`src/rtl/wb_port_arbiter.sv`:
```
// ---------------------------------------------------------------------------
// wb_port_arbiter
//
// Shares the single register-file write port between three writeback
// sources: 0 = ALU result, 1 = load data, 2 = link/PC value. Each source owns
// a one-entry holding buffer. The arbiter picks one full buffer per cycle,
// drives the select of the external 32-bit 3:1 writeback mux and produces the
// register-file write enable and address.
//
// Parameters:
//   DATA_W   width of each buffered write value (matches mux inputs)
//   ADDR_W   register-file address width
//
// Ports:
//   clk            system clock, all state updates on the rising edge
//   rst            synchronous, active-high reset
//   srcN_valid     source N presents a write request          (N = 0,1,2)
//   srcN_addr      destination register for source N
//   srcN_data      write value for source N
//   srcN_ready     buffer N is empty; request accepted on valid & ready
//   bufN_data      buffered value of source N, wired to mux input N
//   mux_sel        writeback mux select; 2'b11 when idle (mux outputs 0)
//   rf_we          register-file write enable
//   rf_waddr       register-file write address (0 when idle)
//   busy           any buffer full or a write in progress
//
// Handshake: a source transfers on every rising edge where srcN_valid and
// srcN_ready are both high. srcN_ready is simply "buffer empty", so a full
// buffer can never be reloaded in the same cycle it is being freed.
//
// Configuration macro:
//   WB_ARB_FIXED_PRIO_EN  defined   -> fixed priority 0 > 1 > 2, no
//                                      round-robin pointer.
//                         undefined -> round-robin (default).
// ---------------------------------------------------------------------------
module wb_port_arbiter #(
    parameter int DATA_W = 32,
    parameter int ADDR_W = 5
) (
    input  logic              clk,
    input  logic              rst,

    input  logic              src0_valid,
    input  logic [ADDR_W-1:0] src0_addr,
    input  logic [DATA_W-1:0] src0_data,
    output logic              src0_ready,

    input  logic              src1_valid,
    input  logic [ADDR_W-1:0] src1_addr,
    input  logic [DATA_W-1:0] src1_data,
    output logic              src1_ready,

    input  logic              src2_valid,
    input  logic [ADDR_W-1:0] src2_addr,
    input  logic [DATA_W-1:0] src2_data,
    output logic              src2_ready,

    output logic [DATA_W-1:0] buf0_data,
    output logic [DATA_W-1:0] buf1_data,
    output logic [DATA_W-1:0] buf2_data,

    output logic [1:0]        mux_sel,
    output logic              rf_we,
    output logic [ADDR_W-1:0] rf_waddr,
    output logic              busy
);

    // -----------------------------------------------------------------------
    // Helpers
    // -----------------------------------------------------------------------

    // Next source index in the ring 0 -> 1 -> 2 -> 0.
    function automatic logic [1:0] ring_next(input logic [1:0] idx);
        logic [1:0] r;
        case (idx)
            2'd0:    r = 2'd1;
            2'd1:    r = 2'd2;
            default: r = 2'd0;
        endcase
        return r;
    endfunction

    // Bit select of a 3-bit vector by a 2-bit index; index 3 reads as 0.
    function automatic logic bit_at(input logic [2:0] v, input logic [1:0] idx);
        logic r;
        case (idx)
            2'd0:    r = v[0];
            2'd1:    r = v[1];
            2'd2:    r = v[2];
            default: r = 1'b0;
        endcase
        return r;
    endfunction

    // -----------------------------------------------------------------------
    // Input gathering
    // -----------------------------------------------------------------------
    logic [2:0]        src_valid;
    logic [ADDR_W-1:0] src_addr [3];
    logic [DATA_W-1:0] src_data [3];

    assign src_valid   = {src2_valid, src1_valid, src0_valid};
    assign src_addr[0] = src0_addr;
    assign src_addr[1] = src1_addr;
    assign src_addr[2] = src2_addr;
    assign src_data[0] = src0_data;
    assign src_data[1] = src1_data;
    assign src_data[2] = src2_data;

    // -----------------------------------------------------------------------
    // State
    // -----------------------------------------------------------------------
    logic [2:0]        full_q;
    logic [2:0]        full_d;
    logic [ADDR_W-1:0] addr_q [3];
    logic [DATA_W-1:0] data_q [3];

    logic              g_valid_q;
    logic [1:0]        g_idx_q;

`ifdef WB_ARB_FIXED_PRIO_EN
`else
    logic [1:0]        last_q;
`endif

    // -----------------------------------------------------------------------
    // Accept / free bookkeeping
    // -----------------------------------------------------------------------
    logic [2:0] accept;
    logic [2:0] gnt_mask;   // one-hot of the buffer being written this cycle
    logic [2:0] cand;

    always_comb begin
        accept   = src_valid & ~full_q;
        gnt_mask = g_valid_q ? (3'b001 << g_idx_q) : 3'b000;

        // The buffer currently on the write port is freed at the next edge,
        // so it must not win again.
        cand     = full_q & ~gnt_mask;

        // Accept and free never hit the same bit: accept needs the buffer
        // empty, free needs it full.
        full_d   = (full_q | accept) & ~gnt_mask;
    end

    // -----------------------------------------------------------------------
    // Winner selection
    // -----------------------------------------------------------------------
    logic       win_valid;
    logic [1:0] win_idx;

`ifdef WB_ARB_FIXED_PRIO_EN
    always_comb begin
        win_valid = |cand;
        win_idx   = 2'd0;
        if (cand[0]) begin
            win_idx = 2'd0;
        end else if (cand[1]) begin
            win_idx = 2'd1;
        end else if (cand[2]) begin
            win_idx = 2'd2;
        end
    end
`else
    logic [1:0] prio1;
    logic [1:0] prio2;

    // Search order: last+1, last+2, then last itself (last+3 mod 3).
    always_comb begin
        prio1     = ring_next(last_q);
        prio2     = ring_next(prio1);
        win_valid = |cand;
        win_idx   = 2'd0;
        if (bit_at(cand, prio1)) begin
            win_idx = prio1;
        end else if (bit_at(cand, prio2)) begin
            win_idx = prio2;
        end else if (bit_at(cand, last_q)) begin
            win_idx = last_q;
        end
    end
`endif

    // -----------------------------------------------------------------------
    // Sequential state
    // -----------------------------------------------------------------------
    always_ff @(posedge clk) begin
        if (rst) begin
            full_q    <= 3'b000;
            g_valid_q <= 1'b0;
            g_idx_q   <= 2'd0;
`ifdef WB_ARB_FIXED_PRIO_EN
`else
            // Source 0 is first in line after reset.
            last_q    <= 2'd2;
`endif
            for (int i = 0; i < 3; i++) begin
                addr_q[i] <= '0;
                data_q[i] <= '0;
            end
        end else begin
            full_q    <= full_d;
            g_valid_q <= win_valid;
            if (win_valid) begin
                g_idx_q <= win_idx;
`ifdef WB_ARB_FIXED_PRIO_EN
`else
                last_q  <= win_idx;
`endif
            end
            // Buffer contents are only written on accept, so they stay
            // stable through the whole write cycle.
            for (int i = 0; i < 3; i++) begin
                if (accept[i]) begin
                    addr_q[i] <= src_addr[i];
                    data_q[i] <= src_data[i];
                end
            end
        end
    end

    // -----------------------------------------------------------------------
    // Outputs
    // -----------------------------------------------------------------------
    logic [ADDR_W-1:0] waddr_sel;

    always_comb begin
        waddr_sel = '0;
        if (g_valid_q) begin
            case (g_idx_q)
                2'd0:    waddr_sel = addr_q[0];
                2'd1:    waddr_sel = addr_q[1];
                2'd2:    waddr_sel = addr_q[2];
                default: waddr_sel = '0;
            endcase
        end
    end

    assign src0_ready = ~full_q[0];
    assign src1_ready = ~full_q[1];
    assign src2_ready = ~full_q[2];

    assign buf0_data  = data_q[0];
    assign buf1_data  = data_q[1];
    assign buf2_data  = data_q[2];

    assign mux_sel    = g_valid_q ? g_idx_q : 2'b11;
    assign rf_we      = g_valid_q;
    assign rf_waddr   = waddr_sel;
    assign busy       = (|full_q) | g_valid_q;

endmodule
```
`config.mk`:
```
export PLATFORM = ihp-sg13g2
export DESIGN_NAME = wb_port_arbiter
export DESIGN_NICKNAME = d
export VERILOG_FILES = /design/src/rtl/wb_port_arbiter.sv
export SDC_FILE = /design/constraint.sdc
export NUM_CORES = 1
export LEC_CHECK = 0
export BUFFER_PORTS_ARGS = -buffer_cell sg13g2_buf_2
export CORE_ASPECT_RATIO = 0.7
export CORE_UTILIZATION = 40
export DETAILED_ROUTE_END_ITERATION = 8
export HOLD_SLACK_MARGIN = 0.1
export PLACE_DENSITY = 0.77
export SLEW_MARGIN = 10
export SYNTH_ARGS = -nofsm -noshare
export SYNTH_HDL_FRONTEND = slang
export SYNTH_SLANG_ARGS = --single-unit
```
`constraint.sdc`:
```
create_clock -name clk -period 1.1 [get_ports clk]
set_clock_uncertainty 0.1 [all_clocks]
set_input_delay 0.22 -clock clk [delete_from_list [all_inputs] [get_ports clk]]
set_output_delay 0.22 -clock clk [all_outputs]
set_load 0.01 [all_outputs]
```
== After elaboration in Yosys (flattened, before gate mapping) ==
Memory sizes are Yosys's and may differ from the RTL's.
Cells that the tools add are included.
Operators by class
  eq/ne operators: 8
  shift-type cells: 1
  multiplexer cells: 32
  bitwise logic cells: 16
  reductions and logical operators: 6
Operators by type and width (count)
  $mux 32: 3
  $mux 5: 4
  $pmux 5 s3: 1
  $mux 1: 14
  $and 3x3->3: 3
  $pmux 1 s3: 3
  $eq 2x1->1 const B: 4
  $eq 2x2->1 const B: 4
  $logic_not 2->1: 4
  $mux 2: 4
  $pmux 2 s2: 2
  $or 1x1->1: 7
  $not 3->3: 2
  $reduce_or 3->1: 2
  $mux 3: 1
  $not 1->1: 3
  $or 3x3->3: 1
  $shl 1x2->3 const A: 1
Word-level totals
  register bits after elaboration: 8
  memory bits (writable): 111
  bits of input ports: 116
  output and inout bits: 108
  memories kept: 2
Memory list
  data_q: depth 3, width 32, rd ports 3, clocked after memory_dff 0, write ports 3, RTL line 116  | logic [DATA_W-1:0] data_q [3];
  addr_q: depth 3, width 5, rd ports 3, clocked after memory_dff 0, write ports 3, RTL line 115  | logic [ADDR_W-1:0] addr_q [3];

== Longest topological paths before layout ==
Gate-level depths: netlist of run 1.
  depth after elaboration: 12
  mapped depth: 6

== Worst setup path before layout of run 1 ==
No wires, ideal clock.
  path kind: register to output
  from: register g_idx_q[0]
  to: output port rf_waddr[4]
  data arrival time: 0.633 ns
  required time: 0.780 ns
  slack: 0.147 ns
  stages on the path, launching flop included: 5
  path buffers: 1
  cell sequence: dfrbpq_1 buf_8 nor2_1 a22oi_1 nor2b_1
Between the ends
  cells in the longest elaborated chain, start to end: 3
Ends and longest elaborated chain
  from (decl): RTL line 119  | logic [1:0] g_idx_q;
  from (signal assigned): RTL line 205  | g_idx_q <= win_idx;
  $eq 2x2->1 (tied with other cells): RTL line 230  | case (g_idx_q)
  $pmux 5 s3 (*): RTL line 230
  $mux 5 (*): RTL line 229  | if (g_valid_q) begin
  to (decl): RTL line 64  | output logic [ADDR_W-1:0] rf_waddr,
Every way passes the cells marked *; elsewhere a longest branch is shown, timed or not.

== Final worst setup path of run 1 ==
  from: register g_idx_q[0]
  to: output port mux_sel[0]
Between the ends
  cells in the longest elaborated chain, start to end: 1
Ends and longest elaborated chain
  $mux 2: RTL line 247  | assign mux_sel = g_valid_q ? g_idx_q : 2'b11;
  to (decl): RTL line 62  | output logic [1:0] mux_sel,
No other way between the ends.

==> results of run 1 <==
[state kept, by name, summed over array words and instances, names as in the netlist]
register	flops
data_q	96
addr_q	15
full_q	3
g_idx_q	2
last_q	1
rf_we	1
[metrics by stage]
| step | worst slack [ns] | total power, mW | cell area (um2) | instances |
|---|---|---|---|---|
| after floorplan | 0.147 | 6.80 | 9860 | 546 |
| after global placement | 0.000746 | 7.18 | 11700 | 796 |
| after detailed placement | -0.00927 | 7.20 | 11700 | 796 |
| after CTS | -0.260 | 13.5 | 15200 | 973 |
| after global routing | -0.313 | 13.9 | 15300 | 980 |
| final | -0.246 | 13.5 | 15300 | 980 |
[where the power goes]
| part | internal, mW | switching, mW |
|---|---|---|
| registers | 6.16 | 0.118 |
| clock network | 4.33 | 1.68 |
| logic | 0.682 | 0.541 |
[logic make-up (layout without fill, tap and decap cells)]
family                 Yosys count  in the layout
flip-flops                     118            118
other                            1            118
multiplexers                     6              6
AO/OA/AOI/OAI                  129            129
buffers and inverters          149            583
AND/OR/NAND/NOR                 26             26
[worst max-delay path, delay by kind of cell (launching register included)]
family	cells	cell delay, ns
buffers and inverters	5	0.38
DFF	1	0.22
and+or+nand+nor	1	0.07
[final cells by class]
cell class	count	area [um2]	area share
Clock buffer	49	1500	0.0981
Inverter	123	691	0.0451
Sequential cell	118	5790	0.377
Multi-Input combinational cell	161	1800	0.117
Tie cell	118	856	0.0558
Timing Repair Buffer	401	4640	0.303
Clock inverter	10	54.4	0.00355
[metal layers]
| layer | part of all wire | up-vias |
|---|---|---|
| Metal1 | - | 2527 |
| Metal2 | 0.54 | 2228 |
| Metal3 | 0.42 | 174 |
| Metal4 | 0.047 | 0 |
| Metal5 | 0 | - |
[path summary, 6_finish.rpt]
check,endpoint,cells past startpoint,from
setup / recovery,mux_sel[0],6,g_idx_q[0]
hold / removal,data_q[0][61],5,src1_valid
setup reg to reg,rf_we,8,g_idx_q[0]
hold reg to reg,data_q[0][61],2,data_q[0][61]
[layout by cell type, fill, tap and decap left out, types with 4 or more instances in the layout]
cell type | netlist | routed
sg13g2_a22oi_1 | 116 | 116
sg13g2_buf_1 | 0 | 29
sg13g2_buf_16 | 7 | 16
sg13g2_buf_2 | 0 | 239
sg13g2_buf_4 | 1 | 4
sg13g2_buf_8 | 18 | 47
sg13g2_dfrbpq_1 | 118 | 114
sg13g2_dfrbpq_2 | 0 | 4
sg13g2_dlygate4sd3_1 | 0 | 114
sg13g2_inv_1 | 118 | 127
sg13g2_mux2_1 | 6 | 6
sg13g2_nand3_1 | 7 | 7
sg13g2_nor2_1 | 7 | 4
sg13g2_nor2_2 | 1 | 4
sg13g2_tiehi | 1 | 118
[repair_timing]
| item | CTS | global route |
|---|---|---|
| resized for setup | 11 | 13 |
| endpoints found under the hold margin | 115 | 0 |
| endpoints found under the setup margin | 11 | 83 |
| pin swaps | 5 | 6 |
| setup buffers | 3 | 7 |
| hold buffers | 115 | 0 |
==> qor_table.md, run 1 <==
| Step | Item | Value |
| --- | --- | --- |
| timing | Worst-Margin Slew | 0.172 ns |
| floorplan | Row count | 32 |
| route | Routed length on Metal3 | 10.6 mm |
| global routing | Number of antenna violations at the first check in global routing | 0 |
| run status | Run status | finished with violations |
| flow run | Maximum capacitance violations | 0 |
| clocking | Clock insertion delay at the later pin of the skew report | 0.36 ns |
| layout | Total inserted antenna cells | 0 |
| run status | Violations in the final reports | max-fanout violations, negative setup slack |
| worst setup path | Critical Path AT | 1.03 ns |
| layout | Final net count | 1088 |
| global routing | Via count of the first global-routing pass | 5165 |
| clocking | Clock edge transition at the registers on the reported setup and hold paths | 0.02 ns |
| route | Avg Vias per Cell | 5.03 |
| synthesis | Post-Syn Area | 9010 um2 |
| worst setup path | WP data required | 0.78 ns |
| synthesis | Cell types occupying the most area after synthesis | sg13g2_dfrbpq_1 (64%), sg13g2_a22oi_1 (14%), sg13g2_inv_1 (7.1%) |
| timing | Pins over their fanout limit | 1 |
| power | Peak VDD IR | 21.1 mV |
| timing | RSZ-0062 raised after global routing | yes |
| floorplan | Die height | 161 um |
| route | DRT Wirelength | 25.5 mm |
| placement | Number of I/O port buffers | 223 |
| synthesis | Library cells used by synthesis | 25 |
| timing | Final hold violations | 0 |
| power | Cell leakage power | 559 nW |
| worst setup path | Endpoint kind of the worst setup timing path | primary output |
| timing | Max frequency | 743 MHz |
| layout | Area growth, synth to finish | 70.1% |
| floorplan | Die Wd | 214 um |
| synthesis | Cell accounting for the most synthesized area | sg13g2_dfrbpq_1 |
| placement | Final estimated routing congestion in global placement | 0.572 |
| layout | Share of layout cells above drive strength 1 | 0.334 |
| global routing | Overflow after GRT | 0 |
| global routing | Metal4 routing resource usage after global routing | 0.00546 |
| route | Number of design-rule violations left by the first detailed-router iteration | 242 |
| route | Number of nets with antenna violations after routing | 0 |
| global routing | Metal2 global-route usage | 0.252 |
| synthesis | Main combinational cell family by area after synthesis | buffers and inverters |
| route | DRT Pass-1 Iters | 4 |
| floorplan | Effective utilization at floorplan | 0.416 |
| synthesis | Most used standard cells in the synthesized netlist | sg13g2_dfrbpq_1 (118), sg13g2_inv_1 (118), sg13g2_a22oi_1 (116), sg13g2_buf_8 (18) |
| clocking | TritonCTS clock tree | done |
| synthesis | Xor/xnor share of the synthesized area | 0 |
| layout | Fillcell total | 903 |
| worst setup path | CP cell instances | buf_1, buf_8, buf_8, nor2_2, inv_2, buf_2 |
| placement | Placed wire-length estimate after detailed placement | 16.6 mm |
| timing | Min setup slack post-route | -0.246 ns |
| timing | Relative slew slack | 0.931 |
| timing | Hold Slack | 0.119 ns |
| synthesis | Predominant post-synthesis flop cell | sg13g2_dfrbpq_1 |
| clocking | Clock tree root driver cell | sg13g2_buf_8 |
| synthesis | Synthesized area per cell | 21.0 um2 |
| synthesis | Instance count of the mapped netlist | 429 |
| synthesis | Sequential element share of the synthesized area | 0.642 |
| clocking | Deepest level of the CTS H-tree | 5 |
| synthesis | Synthesis Warnings | 1 |
| global routing | Wire length of the first global-routing pass | 38.2 mm |
| worst setup path | Highest-delay cell along the critical path | sg13g2_dfrbpq_2 |
| timing | Final count of pins violating max slew | 0 |
| worst setup path | Critical path peak fanout | 7 |
| route | Via count | 4929 |
| synthesis | Area share of the largest cell type after synthesis | 0.642 |
| route | WL/cell | 26.0 um |
| floorplan | Die ar. | 34400 um2 |
| timing | Setup TNS | -1.67 ns |
| timing | Ratio of final minimum period to clock period | 1.22 |
| global routing | Tot GR Track Use | 0.0984 |
| clocking | Number of buffers between clock root and the deepest sink | 3 |
| floorplan | Tap cell instance count | 0 |
| layout | Share of the core filled with cells | 0.708 |
| global routing | Maximum number of pins on one net before global-route repair | 17 |
| route | DRT Metal2 WL | 13.7 mm |
| route | Remaining routing DRC violations | 0 |
| global routing | Metal3 global-route usage | 0.147 |
| worst setup path | Most frequent cell on the critical path | sg13g2_buf_8 |
| clocking | Sink Count | 118 |
| floorplan | CORE AREA | 21700 um2 |
| min path | Path type of the worst min-delay path | input port to flop |
| synthesis | Mux cell area share after synthesis | 0.0121 |
| route | Metal4 Wirelength | 1.19 mm |
| timing | Minimum clock period after layout | 1.35 ns |
| synthesis | Post-synthesis share of cell area spent on and, or, nand and nor gates | 0.0286 |
| synthesis | Synthesized flop and latch total | 118 |
| synthesis | Synthesized-area fraction occupied by ao, oa, aoi and oai cells | 0.157 |
| global routing | Most used routing layer in global routing | Metal2 |
| worst setup path | Critical path type | flop to primary output |
| timing | Total setup violations reported at the end of the flow | 10 |
| worst setup path | Critical Path Max Stage Delay | 0.22 ns |
| worst setup path | Flop-to-flop setup slack | -0.01 ns |
| clocking | Number of buffers added by the clock tree synthesis step | 49 |
| power | Areal power density over the cells | 881 nW/um2 |
| worst setup path | Setup crit start kind | flop |
| floorplan | IO Count | 224 |
Note: power is estimated with default switching activity, not from simulation.
==> run 2: changes to the inputs <==
ABC_AREA = 1   (was default)
PLACE_DENSITY = 0.76   (was 0.77)
==> run 2 against run 1 <==
- the run still ends with max-fanout violations, negative setup slack unresolved
- critical path depth unchanged
- hold slack better by 0.017 ns
- die area rose by 1.1%
- fmax is 0.87% lower
- global-route usage is essentially flat
- register-to-register slack better by 0.07 ns
- total power increased by 0.23%
- first-iteration DRC count decreased by 11%
- cell count increased by 11%
- clock-buffer cell count stayed put
==> qor_table.md, run 2 <==
| Step | Item | Value |
| --- | --- | --- |
| route | Routed length on Metal3 | 10.7 mm |
| clocking | Number of buffers added by the clock tree synthesis step | 49 |
| synthesis | Most used standard cells in the synthesized netlist | sg13g2_nand2_1 (128), sg13g2_dfrbpq_1 (118), sg13g2_o21ai_1 (116), sg13g2_inv_1 (114), sg13g2_buf_4 (15) |
| layout | Fillcell total | 1012 |
| synthesis | Cell accounting for the most synthesized area | sg13g2_dfrbpq_1 |
| worst setup path | Critical path peak fanout | 4 |
| power | Peak VDD IR | 12.7 mV |
| floorplan | Die Wd | 216 um |
| layout | Share of the core filled with cells | 0.701 |
| timing | Worst-Margin Slew | 0.170 ns |
| layout | Total inserted antenna cells | 0 |
| timing | Ratio of final minimum period to clock period | 1.23 |
| worst setup path | WP data required | 0.78 ns |
| floorplan | CORE AREA | 22500 um2 |
| global routing | Wire length of the first global-routing pass | 38.4 mm |
| route | Number of design-rule violations left by the first detailed-router iteration | 216 |
| timing | Total setup violations reported at the end of the flow | 9 |
| layout | Area growth, synth to finish | 72.2% |
| worst setup path | Endpoint kind of the worst setup timing path | primary output |
| route | DRT Metal2 WL | 14.6 mm |
| placement | Final estimated routing congestion in global placement | 0.580 |
| route | Number of nets with antenna violations after routing | 0 |
| run status | Violations in the final reports | max-fanout violations, negative setup slack |
| synthesis | Sequential element share of the synthesized area | 0.633 |
| min path | Path type of the worst min-delay path | input port to flop |
| route | Via count | 5182 |
| timing | Pins over their fanout limit | 1 |
| route | WL/cell | 24.2 um |
| min path | Hold endpoint | data_q[0][91] |
| synthesis | Predominant post-synthesis flop cell | sg13g2_dfrbpq_1 |
| worst setup path | Dominant delay contributor by cell family on the critical path | simple AND/OR/NAND/NOR gates |
| layout | Final non-filler cell total | 1087 |
| worst setup path | Launch point of the worst reg-to-reg path | full_q[2] |
| global routing | Via count of the first global-routing pass | 5382 |
| timing | Max frequency | 737 MHz |
| floorplan | Row count | 33 |
| floorplan | Effective utilization at floorplan | 0.407 |
| synthesis | Synthesis Warnings | 1 |
| layout | Design Area, Final | 15700 um2 |
| route | Highest routing layer actually used | Metal4 |
| synthesis | Synthesized area per cell | 16.7 um2 |
| worst setup path | Critical path type | flop to primary output |
| worst setup path | Highest-delay cell along the critical path | sg13g2_dfrbpq_2 |
| layout | Max FFs per register | 96 |
| worst setup path | FF-to-FF End | data_q[0][66] |
| worst setup path | Critical Path Max Stage Delay | 0.21 ns |
| worst setup path | Cell count of the worst reg-to-reg path | 7 |
| layout | Largest register by flop count | data_q |
| timing | Final hold violations | 0 |
| floorplan | Die height | 161 um |
| synthesis | Library cells used by synthesis | 20 |
| floorplan | Die ar. | 34800 um2 |
| worst setup path | Buffers & Inverters on Critical Path | 2 |
| synthesis | Instance count of the mapped netlist | 546 |
| global routing | Maximum number of pins on one net before global-route repair | 17 |
| worst setup path | Flop-to-flop setup slack | 0.06 ns |
| route | DRT Pass-1 Iters | 4 |
| clocking | Clock insertion delay at the later pin of the skew report | 0.36 ns |
| clocking | Sink Count | 118 |
| worst setup path | Critical Path AT | 1.04 ns |
| route | Avg Vias per Cell | 4.77 |
| synthesis | Post-Syn Area | 9140 um2 |
| placement | Placement Cell Area | 12100 um2 |
| flow run | Maximum capacitance violations | 0 |
| min path | Start point of the worst min-delay path | rst |
| worst setup path | Setup crit start kind | flop |
| min path | Worst hold path stage count | 5 |
| power | Cell leakage power | 571 nW |
| worst setup path | CP cell instances | nor2_2, nand2_2, inv_2, nand2_1, nand3_1, buf_2 |
| placement | Number of I/O port buffers | 223 |
| layout | Leading cell types in the layout, fill and taps excluded | sg13g2_buf_2 (239), sg13g2_nand2_1 (126), sg13g2_inv_1 (121) |
| route | Metal4 Wirelength | 1.02 mm |
| placement | Placed wire-length estimate after detailed placement | 17.5 mm |
| floorplan | Tap cell instance count | 0 |
| global routing | Overflow after GRT | 0 |
| synthesis | Area share of the largest cell type after synthesis | 0.633 |
| clocking | TritonCTS clock tree | done |
| layout | Most common library cell in the layout ignoring fill and taps | sg13g2_buf_2 |
| run status | Run status | finished with violations |
| power | Power after layout | 13.5 mW |
| placement | Number of placed instances with taps included | 903 |
| timing | Final count of pins violating max slew | 0 |
| clocking | Clock tree root driver cell | sg13g2_buf_8 |
| clocking | Number of buffers between clock root and the deepest sink | 3 |
| clocking | Clock edge transition at the registers on the reported setup and hold paths | 0.02 ns |
| power | Areal power density over the cells | 860 nW/um2 |
| timing | Relative slew slack | 0.932 |
| timing | Minimum clock period after layout | 1.36 ns |
| route | DRT Wirelength | 26.3 mm |
| synthesis | Most used standard cell by instance count after synthesis | sg13g2_nand2_1 |
| synthesis | Synthesized flop and latch total | 118 |
| global routing | Number of antenna violations at the first check in global routing | 0 |
| layout | Share of layout cells above drive strength 1 | 0.308 |
| timing | RSZ-0062 raised after global routing | yes |
| clocking | Deepest level of the CTS H-tree | 5 |
| layout | Final net count | 1195 |
| route | Remaining routing DRC violations | 0 |
| layout | Largest registers ranked by flip-flop count | data_q x96, addr_q x15, full_q x3 |
| timing | Min setup slack post-route | -0.257 ns |
| placement | Setup slack at placement | -0.0303 ns |
| synthesis | Cell types occupying the most area after synthesis | sg13g2_dfrbpq_1 (63%), sg13g2_o21ai_1 (12%), sg13g2_nand2_1 (10%) |
| floorplan | IO Count | 224 |
| global routing | Tot GR Track Use | 0.0989 |
[run 2: worst max path at each step]
stage | start | end | depth (start not counted)
3_5_place_dp | rst | data_q[0][38] | 6
5_1_grt | g_idx_q[0] | rf_waddr[0] | 6
3_3_place_gp | rst | data_q[0][89] | 6
4_1_cts | g_idx_q[0] | rf_waddr[1] | 4
6_report | g_idx_q[1] | rf_waddr[0] | 6
2_1_floorplan | rf_we | g_idx_q[1] | 5
[run 2: final cells by class]
type | instances | area (um2) | area share
tie cells | 118 | 856 | 0.0544
multi-input cells | 283 | 2390 | 0.152
repair buffers | 389 | 4450 | 0.283
clock inverters | 10 | 54.4 | 0.00346
clock buffers | 49 | 1500 | 0.0956
flip-flops and latches | 118 | 5790 | 0.368
inverters | 120 | 695 | 0.0442
[run 2: report_power, final]
part,internal (mW),total (mW),switching (mW)
combinational,0.632,1.21,0.574
clock,4.33,6.05,1.72
sequential,6.17,6.28,0.112
total,11.1,13.5,2.41
[run 2: per-layer routing]
| layer | global-route usage | vias to the layer above |
|---|---|---|
| Metal4 | 0.00541 | 0 |
| Metal3 | 0.145 | 134 |
| Metal1 | - | 2724 |
| Metal5 | 0 | - |
| Metal2 | 0.257 | 2324 |
[run 2: timing repair]
item | in CTS | in global routing
setup buffers | 5 | 5
hold buffers | 116 | 0
endpoints found under the setup margin | 9 | 109
gates resized for setup | 12 | 13
pin swaps | 4 | 4
endpoints found under the hold margin | 118 | 0
[run 2: stage by stage]
step                hold slack (ns)  TNS, ns
detailed placement            0.188   -0.167
CTS                           0.123    -2.79
global placement              0.185        0
global route                  0.151    -2.02
finish                        0.136    -1.45
floorplan                     0.170        0
[run 2: worst reg2reg max path: stages (launching register included)]
cell	delay [ns]
sg13g2_dfrbpq_1	0.19
sg13g2_inv_2	0.07
sg13g2_nand2_2	0.07
sg13g2_nor2_2	0.13
sg13g2_buf_8	0.11
sg13g2_buf_2	0.10
sg13g2_nand2_1	0.06
sg13g2_o21ai_1	0.06
[run 2: cell families after synthesis]
kind of cell | share of synthesized area
DFF | 0.633
buffers and inverters | 0.109
other | 0.000794
and+or+nand+nor | 0.132
AOI/OAI and AO/OA | 0.126
==> run 3: changes to the inputs <==
BUFFER_PORTS_ARGS = -buffer_cell sg13g2_buf_4   (was -buffer_cell sg13g2_buf_2)
CTS_BUF_LIST = sg13g2_buf_16   (was default)
==> run 3 against run 2 <==
- largest cell class is now non-clock buffers
- the run still ends with max-fanout violations, negative setup slack unresolved
- clock-buffer cell count did not move
- critical path type unchanged
- non-clock buffer count is 16 higher
- die area is the same
==> qor_table.md, run 3 (synthesis gave the netlist of run 2 again) <==
| Step | Item | Value |
| --- | --- | --- |
| route | Remaining routing DRC violations | 0 |
| clocking | Number of buffers between clock root and the deepest sink | 3 |
| timing | Worst-Margin Slew | 0.196 ns |
| layout | Fillcell total | 791 |
| worst setup path | Highest-delay cell along the critical path | sg13g2_dfrbpq_2 |
| layout | Area taken by flip-flops and latches | 5790 um2 |
| route | DRT Wirelength | 28.7 mm |
| route | Number of design-rule violations left by the first detailed-router iteration | 329 |
| global routing | Overflow after GRT | 0 |
| route | DRT Pass-1 Iters | 4 |
| power | Share of total power in combinational logic | 0.092 |
| power | Switching power share of the total | 0.174 |
| power | Flop pwr share | 0.385 |
| layout | Most common library cell in the layout ignoring fill and taps | sg13g2_buf_4 |
| floorplan | Die ar. | 34800 um2 |
| placement | Placed wire-length estimate after detailed placement | 17.8 mm |
| floorplan | Row count | 33 |
| worst setup path | Setup crit start kind | flop |
| global routing | Maximum number of pins on one net before global-route repair | 17 |
| power | Int Power | 13.5 mW |
| power | Clock power frac | 0.523 |
| floorplan | IO Count | 224 |
| placement | Number of I/O port buffers | 223 |
| power | Total net switching power | 2.85 mW |
| timing | Minimum clock period after layout | 1.35 ns |
| layout | Area growth, synth to finish | 96.2% |
| layout | Final net count | 1211 |
| layout | Multi-input combinational cell area | 2400 um2 |
| clocking | Number of buffers added by the clock tree synthesis step | 49 |
| clocking | Clock insertion delay at the later pin of the skew report | 0.28 ns |
| clocking | Sink Count | 118 |
| timing | Total setup violations reported at the end of the flow | 11 |
| route | Avg Vias per Cell | 4.81 |
| clocking | Clock tree root driver cell | sg13g2_buf_16 |
| layout | Share of layout cells above drive strength 1 | 0.305 |
| global routing | Wire length of the first global-routing pass | 42.2 mm |
| floorplan | Effective utilization at floorplan | 0.407 |
| power | Areal power density over the cells | 912 nW/um2 |
| placement | Final estimated routing congestion in global placement | 0.581 |
| timing | RSZ-0062 raised after global routing | yes |
| timing | Relative slew slack | 0.922 |
| layout | Total inserted antenna cells | 0 |
| timing | Max frequency | 742 MHz |
| floorplan | CORE AREA | 22500 um2 |
| flow run | Maximum capacitance violations | 0 |
| placement | Number of placed instances with taps included | 906 |
| worst setup path | Endpoint kind of the worst setup timing path | primary output |
| layout | Max FFs per register | 96 |
| power | Peak VDD IR | 26.2 mV |
| run status | Violations in the final reports | max-fanout violations, negative setup slack |
| run status | Run status | finished with violations |
| clocking | Clock edge transition at the registers on the reported setup and hold paths | 0.02 ns |
| route | Via count | 5310 |
| floorplan | Die Wd | 216 um |
| timing | Final hold violations | 0 |
| layout | Leading cell types in the layout, fill and taps excluded | sg13g2_buf_4 (223), sg13g2_nand2_1 (125), sg13g2_inv_1 (122) |
| power | Cell leakage power | 512 nW |
| timing | Setup TNS | -1.59 ns |
| route | Routed length on Metal3 | 11.3 mm |
| worst setup path | WP data required | 0.78 ns |
| layout | Final non-filler cell total | 1103 |
| timing | Final count of pins violating max slew | 0 |
| worst setup path | Critical Path Max Stage Delay | 0.22 ns |
| floorplan | Tap cell instance count | 0 |
| layout | Share of the core filled with cells | 0.798 |
| worst setup path | Most frequent cell on the critical path | sg13g2_nand2_2 |
| timing | Pins over their fanout limit | 1 |
| global routing | Via count of the first global-routing pass | 5587 |
| layout | Largest registers ranked by flip-flop count | data_q x96, addr_q x15, full_q x3 |
| layout | Largest register by flop count | data_q |
| timing | Ratio of final minimum period to clock period | 1.23 |
| worst setup path | CP cell instances | buf_2, nor2_2, nand2_2, inv_4, nand2_2, nand3_1, buf_4 |
| timing | Min setup slack post-route | -0.248 ns |
| clocking | Deepest level of the CTS H-tree | 5 |
| power | Power after layout | 16.4 mW |
| worst setup path | Critical path type | flop to primary output |
| route | WL/cell | 26.0 um |
| worst setup path | Critical path peak fanout | 5 |
| route | Metal4 Wirelength | 1.06 mm |
| clocking | TritonCTS clock tree | done |
| min path | Path type of the worst min-delay path | flop to flop |
| floorplan | Die height | 161 um |
| route | DRT Metal2 WL | 16.4 mm |
| global routing | Number of antenna violations at the first check in global routing | 0 |
| global routing | Tot GR Track Use | 0.108 |
| route | Number of nets with antenna violations after routing | 0 |
| worst setup path | Critical Path AT | 1.03 ns |
| timing | Hold Slack | 0.194 ns |
## run 3: worst paths after layout
path | from | endpoint | slack [ns] | cells past startpoint
setup / recovery | g_idx_q[0] | rf_waddr[0] | -0.25 | 7
hold / removal | data_q[0][10] | data_q[0][10] | 0.19 | 2
setup reg to reg | g_idx_q[0] | full_q[2] | -0.10 | 12
hold reg to reg | data_q[0][10] | data_q[0][10] | 0.19 | 2
## run 3: power by group through the flow
| stage | registers (mW) | clock network, mW | logic (mW) |
|---|---|---|---|
| after floorplan | 6.33 | 0 | 0.373 |
| after global placement | 6.31 | 0 | 1.07 |
| after detailed placement | 6.32 | 0 | 1.08 |
| after CTS | 6.29 | 8.58 | 1.40 |
| after global routing | 6.32 | 8.85 | 1.61 |
| final | 6.30 | 8.56 | 1.50 |
## run 3: stage by stage
stage | setup WS, ns | instance area [um2]
2_1_floorplan | 0.168 | 9990
3_3_place_gp | 0.0207 | 13400
3_5_place_dp | 0.000145 | 13400
4_1_cts | -0.170 | 17800
5_1_grt | -0.322 | 17900
6_report | -0.248 | 17900
## run 3: final cells by class
class / instances / area share
Multi-Input combinational cell: 283 / 0.134
Tie cell: 118 / 0.0478
Sequential cell: 118 / 0.323
Timing Repair Buffer: 405 / 0.330
Clock buffer: 49 / 0.124
Clock inverter: 10 / 0.00304
Inverter: 120 / 0.0389
## run 3: metal layers
layer   share of wire  GRT usage  up-vias
Metal5              0          0        -
Metal4          0.037    0.00579        0
Metal3           0.39      0.156      147
Metal2           0.57      0.285     2401
Metal1              -          -     2762
## run 3: repair_timing
item / in CTS / in global routing
cloned: 0 / 0
hold endpoints to repair: 118 / 0
setup buffers: 24 / 6
resized for setup: 14 / 24
pin swaps: 5 / 2
setup endpoints to repair: 7 / 21
hold buffers: 118 / 0
## run 3: worst max-delay path: cells and delay by family (launching register included)
family | cells | cell delay, ns
flops | 1 | 0.22
simple gates | 4 | 0.28
buf+inv | 3 | 0.25
